## config.mk

```make
export PLATFORM = asap7
export DESIGN_NAME = pp_accumulator
export DESIGN_NICKNAME = d
export VERILOG_FILES = /design/src/rtl/pp_accumulator.sv
export SDC_FILE = /design/constraint.sdc
export NUM_CORES = 1
export LEC_CHECK = 0
export BUFFER_PORTS_ARGS = -buffer_cell BUFx2_ASAP7_75t_R
export CAP_MARGIN = 20
export CORE_MARGIN = 0.5
export CORE_UTILIZATION = 54
export CORNER = BC
export CTS_BUF_LIST = BUFx8_ASAP7_75t_R
export DETAILED_ROUTE_END_ITERATION = 7
export PLACE_DENSITY = 0.76
export SLEW_MARGIN = 10
export SYNTH_ARGS = -nofsm -noshare
export SYNTH_HDL_FRONTEND = slang
export SYNTH_SLANG_ARGS = --single-unit
```

## constraint.sdc

```tcl
# times in ps, capacitances in fF
create_clock -name clk -period 430 [get_ports clk]
set_input_delay 21.5 -clock clk [delete_from_list [all_inputs] [get_ports clk]]
set_output_delay 21.5 -clock clk [all_outputs]
set_load 3 [all_outputs]
```

## src/rtl/pp_accumulator.sv

```systemverilog
// Sequential 6x6 partial-product accumulator: one shared 12-bit adder sums p1..p6 with binary weights.
// Optional early termination on all-zero upper partial products: define PPACC_SKIP_ZERO_EN.
module pp_accumulator (
  input  logic        clk,
  input  logic        rst,
  input  logic        in_valid,
  output logic        in_ready,
  input  logic [5:0]  p1,
  input  logic [5:0]  p2,
  input  logic [5:0]  p3,
  input  logic [5:0]  p4,
  input  logic [5:0]  p5,
  input  logic [5:0]  p6,
  output logic        out_valid,
  input  logic        out_ready,
  output logic [11:0] product,
  output logic        busy
);

  typedef enum logic [1:0] {IDLE, ACCUM, DONE} state_t;

  state_t      state_reg;
  state_t      state_next;
  logic [5:0]  pp_reg [6];
  logic [5:0]  p_in [6];
  logic [11:0] acc_reg;
  logic [2:0]  cnt_reg;
  logic [5:0]  sel_pp;
  logic [11:0] addend;
  logic        last_step;
  logic        accept;

  assign p_in[0] = p1;
  assign p_in[1] = p2;
  assign p_in[2] = p3;
  assign p_in[3] = p4;
  assign p_in[4] = p5;
  assign p_in[5] = p6;

  assign accept = in_valid && (state_reg == IDLE);

  always_comb begin
    sel_pp = 6'd0;
    case (cnt_reg)
      3'd0:    sel_pp = pp_reg[0];
      3'd1:    sel_pp = pp_reg[1];
      3'd2:    sel_pp = pp_reg[2];
      3'd3:    sel_pp = pp_reg[3];
      3'd4:    sel_pp = pp_reg[4];
      3'd5:    sel_pp = pp_reg[5];
      default: sel_pp = 6'd0;
    endcase
  end

  assign addend = {6'd0, sel_pp} << cnt_reg;

`ifdef PPACC_SKIP_ZERO_EN
  logic [5:0] nonzero;
  genvar gi;
  generate
    for (gi = 0; gi < 6; gi++) begin : g_nonzero
      assign nonzero[gi] = |pp_reg[gi];
    end
  endgenerate
  // Stop once every partial product above the current index is zero.
  assign last_step = (cnt_reg == 3'd5) ||
                     ((nonzero >> ({1'b0, cnt_reg} + 4'd1)) == 6'd0);
`else
  assign last_step = (cnt_reg == 3'd5);
`endif

  always_ff @(posedge clk or posedge rst) begin
    if (rst) state_reg <= IDLE;
    else     state_reg <= state_next;
  end

  always_comb begin
    state_next = state_reg;
    case (state_reg)
      IDLE:    if (in_valid)  state_next = ACCUM;
      ACCUM:   if (last_step) state_next = DONE;
      DONE:    if (out_ready) state_next = IDLE;
      default: state_next = IDLE;
    endcase
  end

  always_comb begin
    in_ready  = 1'b0;
    out_valid = 1'b0;
    busy      = 1'b1;
    case (state_reg)
      IDLE: begin
        in_ready = 1'b1;
        busy     = 1'b0;
      end
      DONE:    out_valid = 1'b1;
      default: ;
    endcase
  end

  always_ff @(posedge clk or posedge rst) begin
    if (rst) begin
      for (int k = 0; k < 6; k++) pp_reg[k] <= 6'd0;
      acc_reg <= 12'd0;
      cnt_reg <= 3'd0;
    end else if (accept) begin
      for (int k = 0; k < 6; k++) pp_reg[k] <= p_in[k];
      acc_reg <= 12'd0;
      cnt_reg <= 3'd0;
    end else if (state_reg == ACCUM) begin
      acc_reg <= acc_reg + addend;
      cnt_reg <= cnt_reg + 3'd1;
    end
  end

  // acc is left untouched after the handshake so the result stays visible.
  assign product = acc_reg;

endmodule

```

# Word level (Yosys, flattened, before mapping)
# Index checks and enable logic that the tools add are counted.
dict set report op_classes {
  addsub 2
  n_eq_ne 10
  shifts 1
  mux 12
  reduce_logical 5
}
# cell count
set op_table {}
lappend op_table {{6-bit one-hot mux with 6 select lines} 1}
lappend op_table {{12-bit 2-to-1 mux} 2}
lappend op_table {{12-bit adder} 1}
lappend op_table {{6-bit by 3-bit << shifter with 12-bit output} 1}
lappend op_table {{3-bit by 2-bit equality test with 1-bit output (second input constant)} 2}
lappend op_table {{3-bit equality test (second input constant)} 2}
lappend op_table {{2-bit 2-to-1 mux} 3}
lappend op_table {{3-bit 2-to-1 mux} 2}
lappend op_table {{2-bit inequality test (second input constant)} 3}
lappend op_table {{2-bit one-hot mux with 3 select lines} 1}
lappend op_table {{3-bit by 1-bit adder with 3-bit output (second input constant)} 1}
lappend op_table {{3-bit by 1-bit equality test with 1-bit output (second input constant)} 1}
lappend op_table {{3-bit zero test} 1}
lappend op_table {{1-bit 2-to-1 mux} 3}
lappend op_table {{3-bit AND reduction} 1}
lappend op_table {{2-bit by 1-bit equality test with 1-bit output (second input constant)} 1}
lappend op_table {{2-bit equality test (second input constant)} 1}
lappend op_table {{2-bit zero test} 1}
lappend op_table {{2-bit nonzero test} 1}
lappend op_table {{1-bit logical AND} 1}
dict set report word_totals {
  regBits 53
  input_bits 40
  output_inout_bits 15
  wordCells 39
}

# Logic depth before layout (Yosys ltp)
# Gate-level depths: netlist of the first run.
dict set report depth {
  depth_word 6
  depth_mapped 17
  ltp_nobuf 16
}

# Worst setup path before layout of the first run
# No wires, ideal clock.
dict set report synth_timing {
  kind {reg2reg}
  from {register cnt_reg[1]}
  to {register acc_reg[11], in the netlist product[11]}
  setup_time_ps 15.1
  arrival_ps 420.0
  required_ps 414.9
  setup_slack_ps -5.2
  path_stages_with_launch 18
  cell_sequence {DFFASRHQNx1 BUFx2 NAND2x1 OA21x2 AO221x1 AND3x1 FAx1 INVx1 FAx1 OR3x1 AO211x2 OA211x2 OA221x2 OR2x2 MAJx2 OA211x2 OR4x1 OAI21x1}
}
dict set report synth_via {
  elab_chain_cells 6
  elab_cells_between_ends 11
  cone_classes {add/sub: 1; eq/ne: 5; shift: 1; mux: 3; reduce/logical: 1}
}
# item line
set synth_lines {}
lappend synth_lines {{from (decl)} 27} ;# logic [2:0] cnt_reg;
lappend synth_lines {{from (signal assigned)} 112} ;# cnt_reg <= cnt_reg + 3'd1;
lappend synth_lines {{3-bit equality test (tied with other cells)} 44} ;# case (cnt_reg)
lappend synth_lines {{6-bit one-hot mux with 6 select lines} 44}
lappend synth_lines {{6-bit by 3-bit << shifter with 12-bit output *} 55} ;# assign addend = {6'd0, sel_pp} << cnt_reg;
lappend synth_lines {{12-bit adder *} 111} ;# acc_reg <= acc_reg + addend;
lappend synth_lines {{12-bit 2-to-1 mux *} 110} ;# end else if (state_reg == ACCUM) begin
lappend synth_lines {{12-bit 2-to-1 mux *} 106} ;# end else if (accept) begin
lappend synth_lines {{to (signal assigned)} 111}
lappend synth_lines {{to (decl)} 26} ;# logic [11:0] acc_reg;
# Every way passes the cells marked *; elsewhere a longest branch is shown, timed or not. The select of a mux whose other input is x is not followed.
# A chain may end at the register's enable or synchronous reset.

# Worst setup path after layout of the first run
# Same ends and word-level chain as after synthesis.

==> results of run 1 <==
-- cell families after synthesis --
kind of cell	Yosys count	synth area share
xor+xnor	9	0.0283
buf+inv	50	0.0565
other cells	1	0.000848
flops	53	0.389
fa+ha+maj	9	0.0257
simple gates	117	0.210
compound gates	132	0.289
-- area by class of cell --
class,instances,area share
clock buffer,5,0.0138
clock inverter,3,0.00391
inverter,29,0.0205
multi-input combinational,267,0.451
sequential,53,0.317
tap,72,0.0331
tie,53,0.0366
timing repair buffer,102,0.123
-- through the flow --
step	setup TNS (ps)	total power, W	cells
final	0	0.00169	584
after floorplan	0	0.00142	423
after global routing	-2.45	0.00175	584
after detailed placement	-0.612	0.00155	538
after CTS	0	0.00168	581
after global placement	0	0.00154	538
-- path summary, 6_finish.rpt --
| check | start | endpoint | slack (ps) |
|---|---|---|---|
| hold / removal | p4[3] | pp_reg[15] | 6 |
| setup / recovery | cnt_reg[1] | product[11] | 11 |
| min in group asynchronous | rst | pp_reg[9] | 16 |
| setup reg to reg | cnt_reg[1] | product[11] | 11 |
| max in group asynchronous | rst | product[2] | 383 |
| hold reg to reg | pp_reg[14] | pp_reg[14] | 39 |
-- synthesized netlist by cell type, types with 2 or more instances --
cell type and number:
AND2x2 15, AND3x1 13, AND4x1 2, AO211x2 2, AO21x1 26, AO221x1 4, AO22x1 2, AO32x1 2
AOI21x1 10, AOI221x1 3, BUFx2 19, DFFASRHQNx1 53, FAx1 2, INVx1 27, INVx2 2, MAJx2 7
NAND2x1 36, NAND3x1 4, NOR2x1 6, OA211x2 11, OA21x2 50, OAI21x1 17, OR2x2 16, OR3x1 17
OR4x1 5, XNOR2x2 5, XOR2x2 3
-- critical path, cell delays in order, from the launching register on --
cell         delay [ps]
DFFASRHQNx1          47
BUFx6f               20
BUFx3                19
OR2x6                21
OR3x1                20
OA211x2              33
AOI21x1              19
FAx1                 26
BUFx3                20
AO221x1              21
OA211x2              29
OA221x2              26
OR2x2                18
MAJx2                23
OA211x2              25
OR4x1                30
OAI21x1               7
-- report_power, final --
part           internal, W  switching, W  leakage [nW]
Clock            0.0000571     0.0000660         0.940
Combinational     0.000591      0.000566          25.9
Sequential        0.000327     0.0000858          6.37
-- repair_timing --
action / in CTS / in global routing
hold buffers: 33 / 1
pin swaps: 0 / 1
setup endpoints to repair: 2 / 2
gates resized for setup: 0 / 0
setup buffers: 2 / 2
endpoints found under the hold margin: 33 / 1
-- per-layer routing --
layer	track usage	wire length, um	vias to the layer above
M7	0	0	-
M6	0	0	0
M5	0.0193	17	0
M4	0.0158	69	39
M3	0.246	550	209
M2	0.262	375	2144
M1	-	-	1510
==> reports/results.ini, run 1 <==
[finish]
final_area_um2=63.3
finish.utilization=0.670
largest_reg_flops=36
seq_area_um2=20.1
fillerInstances=508
drive_above_1_share=0.445
final_cell_mix=88 x BUFx2, 53 x DFFASRHQNx1, 53 x TIEHIx1
diodes=0
multiInputGateArea_um2=28.6
area_growth_pct=22.8
finalNetCount=553
final_common_cell=BUFx2

[routing]
viasPerCell=6.68
ant_nets=0
vias=3902
routedWlPerCell_um=1.73
drtIter0Drc=75
dr.pass1.iters=3
wl_mm=1.01
drc=0

[synthesis]
yosys.area.top_type_share=0.389
synth-seq-area-share=0.389
synth-async-reset-ratio=1.00
ys_top_cells_by_area=DFFASRHQNx1 39%, OA21x2 9.9%, NAND2x1 6.1%, AO21x1 4.4%, OAI21x1 3.8%
netlist-cell-type-count=39
avgSynthCellArea_um2=0.139
synthesis.area_um2=51.6
ys.flop_type=DFFASRHQNx1
synth-seq-cells=53
yosysWarnings=1
syn_inst=371
yosysTopAreaCell=DFFASRHQNx1

[sta]
slew_headroom=0.425
setup_violations=0
maxSlewViolCount=0
holdWs_ps=5.61
hold_viol=0
fin_crit_sh=0.975
setup_ws_ps=10.9
fin_crit_ps=419
clock_skew_ps=3.19
tightest_slew_ps=184
max_freq_ghz=2.39

[clocking]
numCtsBuffers=5
cts_sinks=53
cts_max_level=2
cts_root_buf=BUFx8
cts_buffer_depth=2
clkTransAtPathRegs_ps=18
cts_tree=built
clk_latency_ps=39

[hold_path]
hold_depth=3
hold_class=in -> reg

[floorplan]
fp.coreArea_um2=94.5
die_w_um=10.8
boundaryPins=55
start_util=0.546
die_area_um2=116
die-height_um=10.8
rows=36

[place]
hpwl_um=740
numPortBuffers=54
place_area_um2=59.3
dpl_worst_slack_ps=-0.612
routabilityCongestion=0.603

[grt]
grt_pass1_wl_mm=1.64
grt_remaining_overflow=0
grt_max_degree=54
track_usage=0.112
grt_pass1_vias=3521

[power]
power_density_nw_per_um2=26700
max-vdd-ir-drop_mv=8.60
p_leak_nw=33.2

[critical_path]
crit_arrival_ps=444
required_ps=455
critPathCaptureType=flop
worstRegToRegCells=16
worstPathMaxFanout=8
critPathKind=reg -> reg
startpoint_type=flop

[run_status]
outcome=finished clean

[run]
maxCapViolations=0

(Power assumes the default switching activity.)
==> run 2, diff against run 1 <==
Settings changed: CELL_PAD_IN_SITES_DETAIL_PLACEMENT from default to 2, CELL_PAD_IN_SITES_GLOBAL_PLACEMENT from default to 2, CORE_UTILIZATION 54 to 36.
==> reports/results.ini, run 2 (synthesis gave the netlist of run 1 again) <==
[finish]
largest_reg_flops=36  ; unchanged
diodes=0  ; unchanged
final_common_cell=BUFx2
drive_above_1_share=0.446  ; +0.00108
finalNetCount=554  ; +0.18%
final_area_um2=63.9  ; +0.97%
seq_area_um2=20.1  ; unchanged
final_cell_mix=88 x BUFx2, 53 x DFFASRHQNx1, 53 x TIEHIx1
area_growth_pct=24.0
final_cells=601  ; +2.9%
fillerInstances=935  ; +84%
multiInputGateArea_um2=28.6  ; unchanged

[place]
hpwl_um=902  ; +22%
numPortBuffers=54  ; unchanged
routabilityCongestion=0.549  ; -9.0%
place_inst=554  ; +3.0%
place_area_um2=59.7  ; +0.69%
dpl_worst_slack_ps=2.06  ; +2.67 ps

[grt]
grt_pass1_vias=4016  ; +14%
track_usage=0.0933  ; -0.0190
grt_max_degree=58  ; +7.4%
grt_pass1_wl_mm=1.95  ; +19%
grt_remaining_overflow=0  ; unchanged

[sta]
max_freq_ghz=2.39  ; +0.22%
fin_crit_sh=0.972  ; -0.00217
setup_violations=0  ; unchanged
maxSlewViolCount=0  ; unchanged
slew_headroom=0.327  ; -0.0972
hold_viol=0  ; unchanged
fin_crit_ps=418  ; -0.934 ps
tightest_slew_ps=215  ; +31.1 ps
clock_skew_ps=2.26  ; -0.926 ps
setup_ws_ps=11.8  ; +0.934 ps

[clocking]
clk_latency_ps=39  ; about the same
cts_root_buf=BUFx8
cts_sinks=53  ; unchanged
clkTransAtPathRegs_ps=15  ; -3 ps
numCtsBuffers=5  ; unchanged
cts_tree=built
cts_max_level=2  ; unchanged
cts_buffer_depth=2  ; unchanged

[power]
power_w=0.00172  ; +1.4%
power_density_nw_per_um2=26900  ; +0.45%
max-vdd-ir-drop_mv=3.58  ; -58%
p_leak_nw=33.4  ; +0.46%

[critical_path]
worstPathMaxFanout=6  ; -2
critPathCaptureType=flop
critPathKind=reg -> reg
startpoint_type=flop
required_ps=455  ; about the same
crit_arrival_ps=443  ; about the same

[routing]
vias=3921  ; +0.49%
viasPerCell=6.52  ; -2.4%
wl_mm=1.21  ; +19%
dr.pass1.iters=4  ; +1
ant_nets=0  ; unchanged
routedWlPerCell_um=2.01  ; +16%
drc=0  ; unchanged
drtIter0Drc=57  ; -24%

[hold_path]
hold_class=in -> reg

[floorplan]
fp.coreArea_um2=141  ; +49%
die_area_um2=168  ; +45%
boundaryPins=55  ; unchanged
die-height_um=13.0  ; +20%
rows=44  ; +22%
start_util=0.365  ; -0.180
die_w_um=13.0  ; +20%

[run_status]
outcome=finished clean

[run]
maxCapViolations=0  ; unchanged

==> run 2: repair_timing <==
item	in CTS	in global routing
hold buffers	34	0
resized for setup	1	0
setup buffers	2	3
hold endpoints to repair	34	0
endpoints found under the setup margin	1	2
pin swaps	0	1
==> run 2: power breakdown <==
part           leakage, nW  internal (W)  switching [W]  total, W
registers             6.37      0.000327      0.0000887  0.000416
clock network         1.03     0.0000660      0.0000654  0.000131
logic                 26.0      0.000595       0.000575   0.00117
==> run 2: per-layer routing <==
metal,wire [um],global-route usage
M7,0,0
M6,0,0
M5,25,0.0219
M4,51,0.0227
M3,656,0.207
M2,476,0.199
==> run 2: worst paths after layout <==
check,endpoint,from,slack (ps),depth (start not counted)
setup / recovery,product[11],cnt_reg[1],12,17
hold / removal,pp_reg[2],p6[2],6,4
setup reg to reg,product[11],cnt_reg[1],12,17
hold reg to reg,pp_reg[14],pp_reg[14],40,1
max in group asynchronous,pp_reg[32],rst,317,3
min in group asynchronous,product[8],rst,32,2
==> run 2: layout make-up <==
class,count,share of cell area
clock buffer,6,0.0164
clock inverter,2,0.00251
inverter,29,0.0203
multi-input combinational,267,0.447
sequential,53,0.314
tap,88,0.0401
tie,53,0.0363
timing repair buffer,103,0.123
==> run 2: metrics by stage <==
stage | util | TNS, ps | hold slack (ps)
finish | 0.453 | 0 | 6.47
global route | 0.453 | -1.70 | 5.72
CTS | 0.451 | 0 | 5.16
detailed placement | 0.423 | 0 | 36.4
global placement | 0.423 | 0 | 36.2
floorplan | - | 0 | 23.0
==> run 2: critical path: stages (launching register included) <==
cell and delay, ps:
DFFASRHQNx1 46, BUFx6f 19, AND2x2 15, AOI21x1 11, AO221x1 25, AND3x1 25
FAx1 22, INVx1 19, FAx1 21, BUFx3 20, AO221x1 21, OA211x2 29
OA221x2 26, OR2x2 18, MAJx2 23, OA211x2 25, OR4x1 30, OAI21x1 7
==> run 3, diff against run 2 <==
Settings changed: CORE_UTILIZATION 36 to 43, PLACE_DENSITY 0.76 to 0.85.
Clock period 430 ps to 490 ps, I/O delays scaled along.
==> reports/results.ini, run 3 (synthesis gave the netlist of run 1 again) <==
[finish]
area_growth_pct=21.9
finish.utilization=0.534  ; +0.0807
largest_reg_flops=36  ; unchanged
drive_above_1_share=0.438  ; -0.00877
final_area_um2=62.9  ; -1.7%
finalNetCount=546  ; -1.4%
final_cell_mix=87 x BUFx2, 53 x DFFASRHQNx1, 53 x TIEHIx1
final_common_cell=BUFx2
diodes=0  ; unchanged

[grt]
m2_usage=0.259  ; +0.0599
busiest_layer=M3
grt_max_degree=54  ; -6.9%
grt_remaining_overflow=0  ; unchanged
track_usage=0.129  ; +0.0359
use_m3=0.297  ; +0.0900
grt_pass1_wl_mm=2.20  ; +13%
grt_pass1_vias=3973  ; -1.1%
gr-usage-m4=0.0256  ; +0.00297

[routing]
ant_nets=0  ; unchanged
dr.pass1.iters=4  ; unchanged
viasPerCell=6.97  ; +6.9%
routedWlPerCell_um=2.43  ; +21%
vias=4079  ; +4.0%
drc=0  ; unchanged
wl_mm=1.42  ; +18%
drtIter0Drc=65  ; +14%

[sta]
rsz0062_at_grt=no
tightest_slew_ps=140  ; -75.1 ps
fin_crit_sh=0.920  ; -0.0525
clock_skew_ps=3.43  ; +1.17 ps
slew_headroom=0.562  ; +0.235
setup_violations=0  ; unchanged
tns_ps=0  ; unchanged
hold_viol=0  ; unchanged
fin_crit_ps=451  ; +32.6 ps
maxSlewViolCount=0  ; unchanged
holdWs_ps=1.92  ; -4.54 ps
max_freq_ghz=2.22  ; -7.2%
setup_ws_ps=39.2  ; +27.4 ps

[power]
seqPwrFrac=0.246  ; +0.004
power_frac_comb=0.675  ; -0.006
p_switching_w=0.000655  ; -10%
switching_share=0.437  ; +0.0120
p_clk_frac=0.079  ; +0.002
p_leak_nw=32.5  ; -2.5%
internal-power_w=0.000846  ; -14%
power_density_nw_per_um2=23900  ; -11%
max-vdd-ir-drop_mv=8.34  ; +130%

[critical_path]
crit_path_cell_trace=AND2x2 > AOI21x1 > AO221x1 > AND3x1 > FAx1 > INVx1 > FAx1 > OR3x1 > AO211x2 > OA211x2 > OA221x2 > OR2x2 > MAJx2 > OA211x2 > OR4x1 > OAI21x1
crit_arrival_ps=476  ; +34 ps
cp_num_buf_inv=1  ; -2
cp_slowest_cell=DFFASRHQNx1
max_stage_delay_ps=71  ; +25 ps
critPathCaptureType=flop
startpoint_type=flop
worstPathMaxFanout=12  ; +6
required_ps=516  ; +61 ps
critical-path-top-delay-family=compound AO/OA/AOI/OAI gates
critPathKind=reg -> reg

[clocking]
cts_max_level=2  ; unchanged
cts_sinks=53  ; unchanged
clk_latency_ps=40  ; about the same
clkTransAtPathRegs_ps=15  ; about the same
numCtsBuffers=5  ; unchanged
cts_root_buf=BUFx8
cts_buffer_depth=2  ; unchanged
cts_setup_buffers=0  ; -2
cts_resized=0  ; -1
cts_tree=built

[floorplan]
start_util=0.438  ; +0.0724
rows=40  ; -9.1%
die-height_um=12.0  ; -7.8%
boundaryPins=55  ; unchanged
die_area_um2=143  ; -15%
fp.coreArea_um2=118  ; -17%
die_w_um=12.0  ; -7.8%

[place]
hpwl_um=889  ; -1.5%
numPortBuffers=54  ; unchanged
dpl_worst_slack_ps=45.8  ; +43.7 ps
place_area_um2=59.3  ; -0.78%
routabilityCongestion=0.558  ; +1.6%

[hold_path]
hold_class=in -> reg

[run]
maxCapViolations=0  ; unchanged

[run_status]
outcome=finished clean

-- run 3: tightest hold or removal path, delay by kind of cell --
kind                   cells  cell delay [ps]
buffers and inverters      2               15
AOI/OAI and AO/OA          1               13
-- run 3: path summary, 6_finish.rpt --
path | from | endpoint | slack [ps] | depth (start not counted)
max | cnt_reg[1] | product[11] | 39 | 16
min | out_ready | state_reg[1] | 2 | 3
max reg2reg | cnt_reg[1] | product[11] | 39 | 16
min reg2reg | pp_reg[2] | pp_reg[2] | 41 | 1
max in group asynchronous | rst | cnt_reg[1] | 435 | 3
min in group asynchronous | rst | product[10] | 16 | 3
-- run 3: area by class of cell --
class | instances | area [um2]
clock buffer | 6 | 1.05
clock inverter | 2 | 0.160
fill | 844 | 54.9
inverter | 29 | 1.30
multi-input combinational | 267 | 28.6
sequential | 53 | 20.1
tap | 80 | 2.33
tie | 53 | 2.32
timing repair buffer | 95 | 7.04
-- run 3: layer usage --
layer,part of all wire,routed length [um]
M2,0.34,480
M3,0.56,800
M4,0.059,84
M5,0.039,56
M6,0,0
M7,0,0
-- run 3: stage by stage --
stage / total power (W) / instances
floorplan: 0.00125 / 423
global placement: 0.00135 / 544
detailed placement: 0.00137 / 544
CTS: 0.00149 / 585
global route: 0.00155 / 585
finish: 0.00150 / 585
-- run 3: power groups by stage --
stage	Clock, W	Combinational (W)	Sequential (W)
5_1_grt	0.000123	0.00105	0.000376
4_1_cts	0.000116	0.00100	0.000368
3_5_place_dp	0	0.000994	0.000372
2_1_floorplan	0	0.000897	0.000353
3_3_place_gp	0	0.000977	0.000371
6_report	0.000118	0.00101	0.000370
-- run 3: repair_timing --
action,in CTS,in global routing
hold endpoints to repair,33,0
endpoints found under the setup margin,0,0
hold buffers,33,0
